===== config.mk =====
export PLATFORM = asap7
export DESIGN_NAME = axi4_lite_slave
export DESIGN_NICKNAME = d
export VERILOG_FILES = /design/src/rtl/axi4_lite_pkg.sv /design/src/rtl/axi4_lite_regfile.sv /design/src/rtl/axi4_lite_slave.sv
export SDC_FILE = /design/constraint.sdc
export NUM_CORES = 1
export LEC_CHECK = 0
export ABC_CLOCK_PERIOD_IN_PS = 540
export BUFFER_PORTS_ARGS = -buffer_cell BUFx4_ASAP7_75t_R
export CAP_MARGIN = 15
export CORE_MARGIN = 1
export CORE_UTILIZATION = 25
export CORNER = TC
export DETAILED_ROUTE_END_ITERATION = 10
export PLACE_DENSITY = 0.49
export REMOVE_ABC_BUFFERS = 1
export SKIP_LAST_GASP = 1
export SYNTH_ARGS = -nofsm -noshare
export SYNTH_HDL_FRONTEND = slang
export SYNTH_SLANG_ARGS = --single-unit

===== constraint.sdc =====
# times in ps, capacitances in fF
create_clock -name aclk -period 540 [get_ports aclk]
set_input_delay 162 -clock aclk [delete_from_list [all_inputs] [get_ports aclk]]
set_output_delay 162 -clock aclk [all_outputs]
set_load 1 [all_outputs]

===== src/rtl/axi4_lite_pkg.sv =====
// axi4_lite_pkg: shared constants, FSM state types and address decode for the AXI4-Lite register slave
package axi4_lite_pkg;
  localparam int NUM_REGS = 16;
  localparam logic [31:0] ADDR_UPPER_MASK = 32'hFFFF_FFC0;
  localparam logic [1:0] RESP_OKAY = 2'b00;
  localparam logic [1:0] RESP_SLVERR = 2'b10;
  typedef logic [3:0] reg_idx_t;
  typedef enum logic [1:0] {WR_IDLE, WR_ADDR, WR_DATA, WR_RESP} wr_state_t;
  typedef enum logic {RD_IDLE, RD_VALID} rd_state_t;
  function automatic logic addr_ok(input logic [31:0] a);
    return (a & ADDR_UPPER_MASK) == 32'h0;
  endfunction
endpackage


===== src/rtl/axi4_lite_regfile.sv =====
// axi4_lite_regfile: register bank with a byte-strobed write port and a combinational read port
module axi4_lite_regfile
  import axi4_lite_pkg::*;
#(
  parameter int N = NUM_REGS,
  parameter logic [31:0] RESET_VALUE = 32'h0
) (
  input  logic        clk_i,
  input  logic        rst_ni,
  input  logic        we_i,
  input  reg_idx_t    widx_i,
  input  logic [31:0] wdata_i,
  input  logic [3:0]  wstrb_i,
  input  reg_idx_t    ridx_i,
  output logic [31:0] rdata_o
);
  logic [31:0] regs_q [N];
  logic [31:0] regs_d [N];
  // merge the enabled byte lanes into the addressed register
  always_comb begin
    regs_d = regs_q;
    if (we_i) for (int b = 0; b < 4; b++) if (wstrb_i[b]) regs_d[widx_i][8*b+:8] = wdata_i[8*b+:8];
  end
  // register storage with asynchronous clear to the reset value
  always_ff @(posedge clk_i or negedge rst_ni) begin
    if (!rst_ni) for (int i = 0; i < N; i++) regs_q[i] <= RESET_VALUE;
    else regs_q <= regs_d;
  end
  assign rdata_o = regs_q[ridx_i];
endmodule


===== src/rtl/axi4_lite_slave.sv =====
// axi4_lite_slave: AXI4-Lite slave with independent write (AW/W/B) and read (AR/R) FSMs over a register bank
module axi4_lite_slave
  import axi4_lite_pkg::*;
#(
  parameter int NUM_REGS = axi4_lite_pkg::NUM_REGS,
  parameter logic [31:0] RESET_VALUE = 32'h0000_0000
) (
  input  logic        aclk,
  input  logic        aresetn,
  input  logic [31:0] araddr,
  input  logic        arvalid,
  output logic        arready,
  output logic [31:0] rdata,
  output logic [1:0]  rresp,
  output logic        rvalid,
  input  logic        rready,
  input  logic [31:0] awaddr,
  input  logic        awvalid,
  output logic        awready,
  input  logic [31:0] wdata,
  input  logic [3:0]  wstrb,
  input  logic        wvalid,
  output logic        wready,
  output logic [1:0]  bresp,
  output logic        bvalid,
  input  logic        bready
);
  wr_state_t wr_q, wr_d;
  rd_state_t rd_q, rd_d;
  logic [31:0] awaddr_q, awaddr_d, wdata_q, wdata_d, rdata_q, rdata_d, rf_rdata;
  logic [3:0] wstrb_q, wstrb_d;
  logic [1:0] bresp_q, bresp_d, rresp_q, rresp_d;
  logic aw_hs, w_hs, ar_hs, wr_en;
  assign awready = aresetn && (wr_q == WR_IDLE || wr_q == WR_DATA);
  assign wready = aresetn && (wr_q == WR_IDLE || wr_q == WR_ADDR);
  assign arready = aresetn && rd_q == RD_IDLE;
  assign aw_hs = awvalid && awready;
  assign w_hs = wvalid && wready;
  assign ar_hs = arvalid && arready;
  assign bvalid = wr_q == WR_RESP;
  assign bresp = bresp_q;
  assign rvalid = rd_q == RD_VALID;
  assign rdata = rdata_q;
  assign rresp = rresp_q;
  // write FSM: latch AW and W independently; the _d copies are the effective payload used for the update
  always_comb begin
    wr_d = wr_q;
    awaddr_d = aw_hs ? awaddr : awaddr_q;
    wdata_d = w_hs ? wdata : wdata_q;
    wstrb_d = w_hs ? wstrb : wstrb_q;
    bresp_d = bresp_q;
    case (wr_q)
      WR_IDLE: wr_d = aw_hs && w_hs ? WR_RESP : aw_hs ? WR_ADDR : w_hs ? WR_DATA : WR_IDLE;
      WR_ADDR: wr_d = w_hs ? WR_RESP : WR_ADDR;
      WR_DATA: wr_d = aw_hs ? WR_RESP : WR_DATA;
      default: wr_d = bready ? WR_IDLE : WR_RESP;
    endcase
    wr_en = wr_d == WR_RESP && wr_q != WR_RESP;
    if (wr_en) bresp_d = addr_ok(awaddr_d) ? RESP_OKAY : RESP_SLVERR;
  end
  // read FSM: capture the response at the AR handshake and hold it until accepted
  always_comb begin
    rd_d = rd_q;
    rdata_d = rdata_q;
    rresp_d = rresp_q;
    if (ar_hs) begin
      rd_d = RD_VALID;
      rdata_d = addr_ok(araddr) ? rf_rdata : 32'h0;
      rresp_d = addr_ok(araddr) ? RESP_OKAY : RESP_SLVERR;
    end else if (rd_q == RD_VALID && rready) rd_d = RD_IDLE;
  end
  // channel state and held payloads, all cleared asynchronously
  always_ff @(posedge aclk or negedge aresetn) begin
    if (!aresetn) begin
      wr_q <= WR_IDLE;
      rd_q <= RD_IDLE;
      awaddr_q <= '0;
      wdata_q <= '0;
      wstrb_q <= '0;
      bresp_q <= '0;
      rdata_q <= '0;
      rresp_q <= '0;
    end else begin
      wr_q <= wr_d;
      rd_q <= rd_d;
      awaddr_q <= awaddr_d;
      wdata_q <= wdata_d;
      wstrb_q <= wstrb_d;
      bresp_q <= bresp_d;
      rdata_q <= rdata_d;
      rresp_q <= rresp_d;
    end
  end
  axi4_lite_regfile #(.N(NUM_REGS), .RESET_VALUE(RESET_VALUE)) u_regfile (
    .clk_i  (aclk),
    .rst_ni (aresetn),
    .we_i   (wr_en && addr_ok(awaddr_d)),
    .widx_i (awaddr_d[5:2]),
    .wdata_i(wdata_d),
    .wstrb_i(wstrb_d),
    .ridx_i (araddr[5:2]),
    .rdata_o(rf_rdata)
  );
endmodule


==> run metrics, run 1 <==
endpoints failing setup 0; hpwl dp 8.28 mm; Seq cells post-synth 615; Setup TNS Final 0 ps; CP max-delay cell DFFASRHQNx1; Register Area 233 um^2; worst vdd ir 0.00335 V; Worst-path clk slew 16 ps; Min Clock Period, post-route 476 ps; cell area after synthesis 482 um^2; first-pass GRT wire length 18.8 mm; GPL Wtd Cong 0.550; Core ar. 0.00192 mm^2; Critical Setup Path Class reg -> reg; GRT Total Usage 7.14%; Post-synth ARST share 100%; RSZ-0062 raised after global routing no; endpoints failing hold 0; Max clock buf depth 3; hold_buf cts 0; Yosys warnings 1; max-slew violation count 14; Worst-Margin Slew 328 ps; Total Wirelength 12.8 mm; power per cell area 5630 mW/mm^2; via/cell ratio 7.47; top_reg_cell synth DFFASRHQNx1; post-synthesis sequential area ratio 48.4%; Syn Inst Count 3,528; Clk Latency, worst-skew pair 90 ps; WL per Instance 2.77 um; Via Count 34,606; number of diodes 0; Starting Density 25.1%; fill cell count 8,642; CP Cell Sequence NAND3x2, BUFx6f, OR3x1, AOI221x1, AND5x2, BUFx6f, BUFx3, NAND2x1, OA21x2; number of I/O pins 148; die area 0.00211 mm^2; CP bufs+invs 3; vias in the first global route 30,386; DR iter-0 viols 836; PortBufs 141; die width 45.9 um; die height 45.9 um; critical path's top delay family simple AND/OR/NAND/NOR gates; skew final 12.0 ps; antenna-violating nets left 0; fmax 2100 MHz; syn_area_per_cell 0.137 um^2; setup bufs post-CTS 0; Netlist cell types 31; max_slew headroom -2.50%; CTS tree done; first-pass detailed-route iteration total 5; H-tree depth 2; Crit path required time 605 ps; Crit. End Element flip-flop; CTS root buf BUFx16f; HP Class reg -> reg; crit-path max FO 25; Worst Setup Start Kind flip-flop; GRT overflow 0; pre-CTS setup slack -8.32 ps; clk sinks 615; post-CTS sizing 0; outcome complete, but fails checks; Multi-input gate area 202 um^2; Area Overhead vs Synth 14.3%; share of cells above drive strength 1 31.1%; DRC Markers 0; Max Cap Viol 0; Final Net Count 4,304; row count 162; worst setup margin 64.4 ps; static leakage 449 nW; Final period util 88.1%; CP arrival 540 ps; TritonCTS buffer count 38; failing checks max-slew violations; largest net degree at the start of global routing 117; crit-path most repeated cell BUFx6f; largest stage delay on the critical path 88 ps
flip-flops by register name, summed over array words and instances (netlist names):
register	flops
awaddr_q	30
wr_q	2
bresp	1
rdata	32
wdata_q	32
rresp	1
wstrb_q	4
u_regfile.regs_q	512
rvalid	1
metrics by stage:
step	total power, mW	hold WS, ps	utilization (%)	instance area (um^2)	instances
6_report	3.10	58.2	28.7	551	4631
5_1_grt	3.20	57.4	28.7	551	4631
4_1_cts	3.12	55.0	28.7	551	4631
3_5_place_dp	1.80	58.7	27.6	530	4563
3_3_place_gp	1.80	58.7	27.6	530	4563
2_1_floorplan	1.47	56.2	-	487	3871
synthesized netlist by cell type, types with 9 or more instances:
cell type / instances / share of area [%]
OA21x2: 700 / 15
DFFASRHQNx1: 615 / 48
AO21x1: 584 / 11
INVx1: 558 / 5.1
NAND2x1: 369 / 6.7
BUFx2: 231 / 3.5
OA211x2: 200 / 4.8
OR3x1: 52 / 0.94
AND2x2: 43 / 0.78
AO32x1: 32 / 0.77
NOR2x1: 31 / 0.56
BUFx6f: 30 / 0.91
AO221x1: 20 / 0.61
AND3x1: 10 / 0.18
OR4x1: 9 / 0.19
cell families after synthesis:
logic type / synth area share [%]
simple gates: 10.1
compound gates: 31.8
other cells: 0.0182
flops: 48.4
buf+inv: 9.69
final timing paths:
| check | start | to | slack, ps | depth (start not counted) |
|---|---|---|---|---|
| worst max-delay path | wr_q[0] | u_regfile.regs_q[346] | 64 | 9 |
| worst min register to register | bresp[1] | bresp[1] | 58 | 1 |
| worst max register to register | wr_q[0] | u_regfile.regs_q[346] | 64 | 9 |
| max in group asynchronous | aresetn | u_regfile.regs_q[437] | 177 | 4 |
| min in group asynchronous | aresetn | awaddr_q[30] | 66 | 1 |
| worst min-delay path | bresp[1] | bresp[1] | 58 | 1 |
final cells by class:
class,count,area share (%)
Timing Repair Buffer,286,5.77
Multi-Input combinational cell,2081,36.7
Clock buffer,59,3.57
Tie cell,617,4.90
Inverter,558,4.44
Tap cell,406,2.15
Sequential cell,615,42.3
Clock inverter,9,0.140
power by group:
group          leakage, nW  internal (mW)  switching [mW]
registers             89.5          0.909          0.0492
logic                  327          0.252           0.565
clock network         32.1          0.812           0.513
routing by layer:
metal | part of all wire (%) | GRT usage [%] | wire, um | vias to the layer above
M7 | 0 | 0 | 0 | -
M6 | 0 | 0 | 0 | 0
M5 | 1.5 | 0.956 | 195 | 0
M4 | 7.8 | 1.54 | 1000 | 136
M3 | 48 | 14.4 | 6210 | 1584
M2 | 42 | 17.9 | 5430 | 20419
M1 | - | - | - | 12467
placed cells by master (no fill, tap or decap), types with 20 or more instances in the layout:
master	n
BUFx24	35
OR3x1	52
OA211x2	200
AND2x2	43
BUFx3	79
TIEHIx1	615
OA21x2	700
AO221x1	20
DFFASRHQNx1	615
INVx1	555
NOR2x1	31
BUFx6f	60
NAND2x1	369
BUFx4	138
AO32x1	32
AO21x1	584
Note: power is estimated with default switching activity, not from simulation.
==> inputs of run 2 (changes only) <==
- RECOVER_POWER: unset -> 100
==> run metrics, run 2 (synthesis gave the netlist of run 1 again) <==
share of cells above drive strength 1 31.0% (was 31.1%); Crit path required time 604 ps (was 605 ps); static leakage 441 nW (was 449 nW); pre-CTS setup slack -8.32 ps (unchanged); TritonCTS buffer count 38 (unchanged); R2R Setup Slk 51 ps (was 64 ps); Largest register FFs 512 (unchanged); Core ar. 0.00192 mm^2 (unchanged); fmax 1980 MHz (was 2100 MHz); Comb power frac 26.1% (was 26.4%); CTS tree done (unchanged); Via Count 34,620 (was 34,606); Total Wirelength 12.9 mm (was 12.8 mm); Starting Density 25.1% (unchanged); RSZ-0062 raised after global routing no (unchanged); GRT Total Usage 7.14% (unchanged); Max clock buf depth 3 (unchanged); setup bufs post-CTS 0 (unchanged); WL per Instance 2.78 um (was 2.77 um); H-tree depth 2 (unchanged); GPL Wtd Cong 0.550 (unchanged); first-pass GRT wire length 18.8 mm (unchanged); die area 0.00211 mm^2 (unchanged); r2r worst-path depth 9 (unchanged); worst vdd ir 0.00335 V (about the same); row count 162 (unchanged); antenna-violating nets left 0 (unchanged); commonest non-fill, non-tap cell in the layout OA21x2 (unchanged); CP Cell Sequence BUFx2, NAND3x2, BUFx2, BUFx2, AND3x1, AO21x1, AND2x2, BUFx2, NAND2x1, OA21x2 (was NAND3x2, BUFx6f, OR3x1, AOI221x1, AND5x2, BUFx6f, BUFx3, NAND2x1, OA21x2); Biggest register u_regfile.regs_q (unchanged); Psw 1.12 mW (was 1.13 mW); power per cell area 5640 mW/mm^2 (was 5630 mW/mm^2); Internal 1.96 mW (was 1.97 mW); Reg power frac 31.0% (was 30.9%); Worst-path clk slew 15 ps (was 16 ps); HP Class reg -> reg (unchanged); PortBufs 141 (unchanged); Design Power 3.09 mW (was 3.10 mW); outcome complete, but fails checks (unchanged); CTS root buf BUFx16f (unchanged); CP arrival 569 ps (was 540 ps); die width 45.9 um (unchanged); die height 45.9 um (unchanged); Crit. End Element flip-flop (unchanged); Worst Setup Start Kind input pin (was flip-flop); number of diodes 0 (unchanged); first-pass detailed-route iteration total 4 (was 5); Clk Latency, worst-skew pair 89 ps (was 90 ps); hold_buf cts 0 (unchanged); worst setup margin 35.0 ps (was 64.4 ps); largest net degree at the start of global routing 117 (unchanged); hpwl dp 8.28 mm (unchanged); max_slew headroom -52.8% (was -2.50%); Critical Path Start aresetn (was wr_q[0]); Final Net Count 4,304 (unchanged); max-slew violation count 537 (was 14); Reg-to-Reg Start wr_q[0] (unchanged); Critical Setup Path Class in -> reg (was reg -> reg); Clk pwr share 42.8% (was 42.7%); crit-path max FO 14 (was 25); Worst-Margin Slew 489 ps (was 328 ps); number of I/O pins 148 (unchanged); Final period util 93.5% (was 88.1%); post-CTS sizing 0 (unchanged); vias in the first global route 30,386 (unchanged); most frequent cells in the layout OA21x2 (700), DFFASRHQNx1 (615), TIEHIx1 (615) (unchanged); Min Clock Period, post-route 505 ps (was 476 ps); endpoints failing hold 0 (unchanged); DR iter-0 viols 832 (was 836); CP Capture Point u_regfile.regs_q[122] (was u_regfile.regs_q[346]); skew final 10.8 ps (was 12.0 ps); Area Overhead vs Synth 13.6% (was 14.3%); Sw Share 36.4% (about the same); crit-path most repeated cell BUFx2 (was BUFx6f); GRT overflow 0 (unchanged); clk sinks 615 (unchanged); via/cell ratio 7.48 (was 7.47); R2R Path End u_regfile.regs_q[122] (was u_regfile.regs_q[346]); failing checks max-capacitance violations, max-slew violations (was max-slew violations); CP max-delay cell NAND2x1 (was DFFASRHQNx1); largest stage delay on the critical path 55 ps (was 88 ps); Max Cap Viol 2 (was 0); endpoints failing setup 0 (unchanged); DRC Markers 0 (unchanged)
[run 2: cell types whose count changed in the layout (fill, tap and decap cells not counted)]
| cell | delta |
|---|---|
| BUFx2 | +61 |
| BUFx10 | -3 |
| AND5x2 | -4 |
| BUFx3 | -40 |
| BUFx6f | -17 |
| BUFx12 | -1 |
| AND5x1 | +4 |
[run 2: layout make-up]
cell class,count,area [um^2]
fillers,8666,1370
flip-flops and latches,615,233
clock buffers,59,19.6
clock inverters,9,0.773
well taps,406,11.8
multi-input cells,2081,201
repair buffers,286,29.4
tie cells,617,27.0
inverters,558,24.5
[run 2: worst min-delay path by stage]
stage	start	endpoint	slack [ps]	cells after the start
floorplan	bresp[1]	bresp[1]	56	1
detailed placement	bresp[1]	bresp[1]	59	1
global placement	bresp[1]	bresp[1]	59	1
CTS	aresetn	awaddr_q[30]	55	1
finish	bresp[1]	bresp[1]	58	1
global route	bresp[1]	bresp[1]	60	1
[run 2: routing by layer]
layer	up-vias	global-route usage (%)	wire (um)
M1	12467	-	-
M2	20447	17.9	5420
M3	1560	14.4	6230
M4	146	1.54	1020
M5	0	0.956	202
M6	0	0	0
M7	-	0	0
[run 2: critical path, delay by kind of cell]
kind / cells / cell delay (ps)
AND/OR/NAND/NOR: 4 / 154
buffers and inverters: 4 / 165
AO/OA/AOI/OAI: 2 / 70
[run 2: power groups by stage]
stage	logic, mW	registers, mW	clock network (mW)
after floorplan	0.495	0.974	0
after CTS	0.823	0.960	1.34
final	0.807	0.959	1.32
after global placement	0.821	0.979	0
after global routing	0.855	0.962	1.38
after detailed placement	0.823	0.979	0
[run 2: per-stage QoR]
stage,hold WS (ps),std cells,setup TNS (ps),utilization (%),cell area (um^2)
6_report,58.1,4631,0,28.5,548
5_1_grt,59.6,4631,0,28.5,548
4_1_cts,55.0,4631,0,28.7,551
3_5_place_dp,58.7,4563,-62.3,27.6,530
3_3_place_gp,58.7,4563,-40.3,27.6,530
2_1_floorplan,56.2,3871,-175024,-,487
==> inputs of run 3 (changes only) <==
--- a/config.mk
+++ b/config.mk
@@ -6,5 +6,5 @@
 export NUM_CORES = 1
 export LEC_CHECK = 0
-export ABC_CLOCK_PERIOD_IN_PS = 540
+export ABC_CLOCK_PERIOD_IN_PS = 420
 export BUFFER_PORTS_ARGS = -buffer_cell BUFx4_ASAP7_75t_R
 export CAP_MARGIN = 15
@@ -13,5 +13,5 @@
 export CORNER = TC
 export DETAILED_ROUTE_END_ITERATION = 10
-export PLACE_DENSITY = 0.49
+export PLACE_DENSITY = 0.51
 export RECOVER_POWER = 100
 export REMOVE_ABC_BUFFERS = 1
==> constraint.sdc (replaced) <==
# times in ps, capacitances in fF
create_clock -name aclk -period 420 [get_ports aclk]
set_input_delay 63 -clock aclk [delete_from_list [all_inputs] [get_ports aclk]]
set_output_delay 63 -clock aclk [all_outputs]
set_load 1 [all_outputs]
==> run metrics, run 3 (synthesis gave the netlist of run 1 again) <==
outcome complete, but fails checks (unchanged); failing checks max-slew violations (was max-capacitance violations, max-slew violations); die area 0.00211 mm^2 (unchanged); max layer used M5 (unchanged); GRT overflow 0 (unchanged); hpwl dp 8.38 mm (was 8.28 mm); DR iter-0 viols 848 (was 832); worst setup margin 2.54 ps (was 35.0 ps); CP Capture Point u_regfile.regs_q[448] (was u_regfile.regs_q[122]); Cells after DPL 4,593 (was 4,563); Largest register FFs 512 (unchanged); number of diodes 0 (unchanged); Max Cap Viol 0 (was 2); Min Clock Period, post-route 417 ps; Via Count 34,679 (was 34,620); Max clock buf depth 3 (unchanged); Starting Density 25.1% (unchanged); PortBufs 141 (unchanged); Final period util 99.4%; Design Area, Final 558 um^2 (was 548 um^2); CP max-delay cell DFFASRHQNx1 (was NAND2x1); Crit. End Element flip-flop (unchanged); Setup TNS Final 0 ps (unchanged); commonest non-fill, non-tap cell in the layout OA21x2 (unchanged); first-pass detailed-route iteration total 4 (unchanged); Crit path required time 483 ps (was 604 ps); Worst Setup Start Kind flip-flop (was input pin); row count 162 (unchanged); r2r worst-path depth 9 (unchanged); DRC Markers 0 (unchanged); power per cell area 7260 mW/mm^2 (was 5640 mW/mm^2); largest net degree at the start of global routing 147 (was 117); Worst-Margin Slew 434 ps (was 489 ps); Layout Cells excl Fill 4,699 (was 4,631); Total Wirelength 12.8 mm (was 12.9 mm); endpoints failing hold 0 (unchanged); Core ar. 0.00192 mm^2 (unchanged); CTS root buf BUFx16f (unchanged); critical path's top delay family simple AND/OR/NAND/NOR gates (was buffers and inverters); most frequent cells in the layout OA21x2 (700), DFFASRHQNx1 (615), TIEHIx1 (615) (unchanged); number of I/O pins 148 (unchanged); pre-CTS setup slack -10.3 ps (was -8.32 ps); static leakage 462 nW (was 441 nW); HP Class in -> reg (was reg -> reg); first-pass GRT wire length 18.8 mm (about the same); DRT M2 WL 5.44 mm (was 5.42 mm); crit-path most repeated cell BUFx6f (was BUFx2); Clk Latency, worst-skew pair 89 ps (about the same); GPL Wtd Cong 0.546 (was 0.550); clk sinks 615 (unchanged); Area Overhead vs Synth 15.8% (was 13.6%); R2R Setup Slk 3 ps (was 51 ps); cell area after placement 534 um^2 (was 530 um^2); via/cell ratio 7.38 (was 7.48); TritonCTS buffer count 39 (was 38); M4 WL 903 um (was 1.02 mm); CP Cell Sequence NAND3x2, BUFx6f, AND3x1, AO21x2, AND5x2, BUFx6f, BUFx3, AO21x1, OA21x2 (was BUFx2, NAND3x2, BUFx2, BUFx2, AND3x1, AO21x1, AND2x2, BUFx2, NAND2x1, OA21x2); worst vdd ir 0.00334 V (was 0.00335 V); Crit path depth 9 (was 10); largest stage delay on the critical path 74 ps (was 55 ps); die width 45.9 um (unchanged); Final Net Count 4,372 (was 4,304); skew final 11.6 ps (was 10.8 ps); Biggest register u_regfile.regs_q (unchanged); antenna-violating nets left 0 (unchanged); vias in the first global route 30,490 (was 30,386); RSZ-0062 raised after global routing yes (was no); WL per Instance 2.72 um (was 2.78 um); CP bufs+invs 3 (was 4); Critical Setup Path Class reg -> reg (was in -> reg); CP arrival 481 ps (was 569 ps); endpoints failing setup 0 (unchanged); max_slew headroom -35.6% (was -52.8%); Worst-path clk slew 18 ps (was 15 ps); max-slew violation count 77 (was 537); share of cells above drive strength 1 32.2% (was 31.0%); Reg-to-Reg Start wr_q[0] (unchanged); die height 45.9 um (unchanged); fmax 2400 MHz; routed length on M3 6.28 mm (was 6.23 mm); GRT Total Usage 7.10% (was 7.14%); CTS tree done (unchanged); Critical Path Start wr_q[0] (was aresetn); H-tree depth 2 (unchanged); R2R Path End u_regfile.regs_q[448] (was u_regfile.regs_q[122]); crit-path max FO 27 (was 14)
==> run 3: through the flow <==
step                      hold slack, ps  power, mW  utilization (%)
after floorplan                     41.8       1.89                -
after global placement              58.0       2.33             27.8
after detailed placement            59.0       2.33             27.8
after CTS                           3.61       4.08             29.1
after global routing                11.7       4.19             29.1
final                               15.7       4.05             29.1
==> run 3: worst min-delay path, cell delays in order <==
cell	delay (ps)
BUFx4	23
NAND3x1	21
NAND2x1	10
==> run 3: worst min path at each step <==
stage | from | endpoint | slack (ps) | cells past startpoint
2_1_floorplan | aresetn | awaddr_q[10] | 42 | 0
3_3_place_gp | bresp[1] | bresp[1] | 58 | 1
3_5_place_dp | bresp[1] | bresp[1] | 59 | 1
4_1_cts | wvalid | wr_q[1] | 4 | 3
5_1_grt | wvalid | wr_q[1] | 12 | 3
6_report | wvalid | wr_q[1] | 16 | 3
==> run 3: metal layers <==
| layer | global-route usage [%] | up-vias |
|---|---|---|
| M7 | 0 | - |
| M6 | 0 | 0 |
| M5 | 0.740 | 0 |
| M4 | 1.24 | 125 |
| M3 | 14.5 | 1598 |
| M2 | 18.0 | 20353 |
| M1 | - | 12603 |
==> run 3: cell type report <==
type	count	area, um^2
tie	617	27.0
clock inverter	8	0.889
clock buffer	61	20.5
multi-input combinational	2081	202
tap	406	11.8
fill	8651	1360
timing repair buffer	353	38.1
sequential	615	233
inverter	558	24.5
==> run 3: report_power, final <==
group | internal, mW | switching (mW) | leakage (nW) | total, mW
sequential | 1.17 | 0.0597 | 89.5 | 1.23
clock | 1.09 | 0.657 | 33.5 | 1.75
combinational | 0.343 | 0.734 | 339 | 1.08
total | 2.60 | 1.45 | 462 | 4.05
==> run 3: timing repair <==
| item | in CTS | in global routing |
|---|---|---|
| pin swaps | 0 | 2 |
| gates cloned | 0 | 0 |
| resized for setup | 1 | 2 |
| setup buffers | 0 | 2 |
| hold buffers | 34 | 0 |
| setup endpoints to repair | 1 | 227 |
| endpoints found under the hold margin | 49 | 0 |
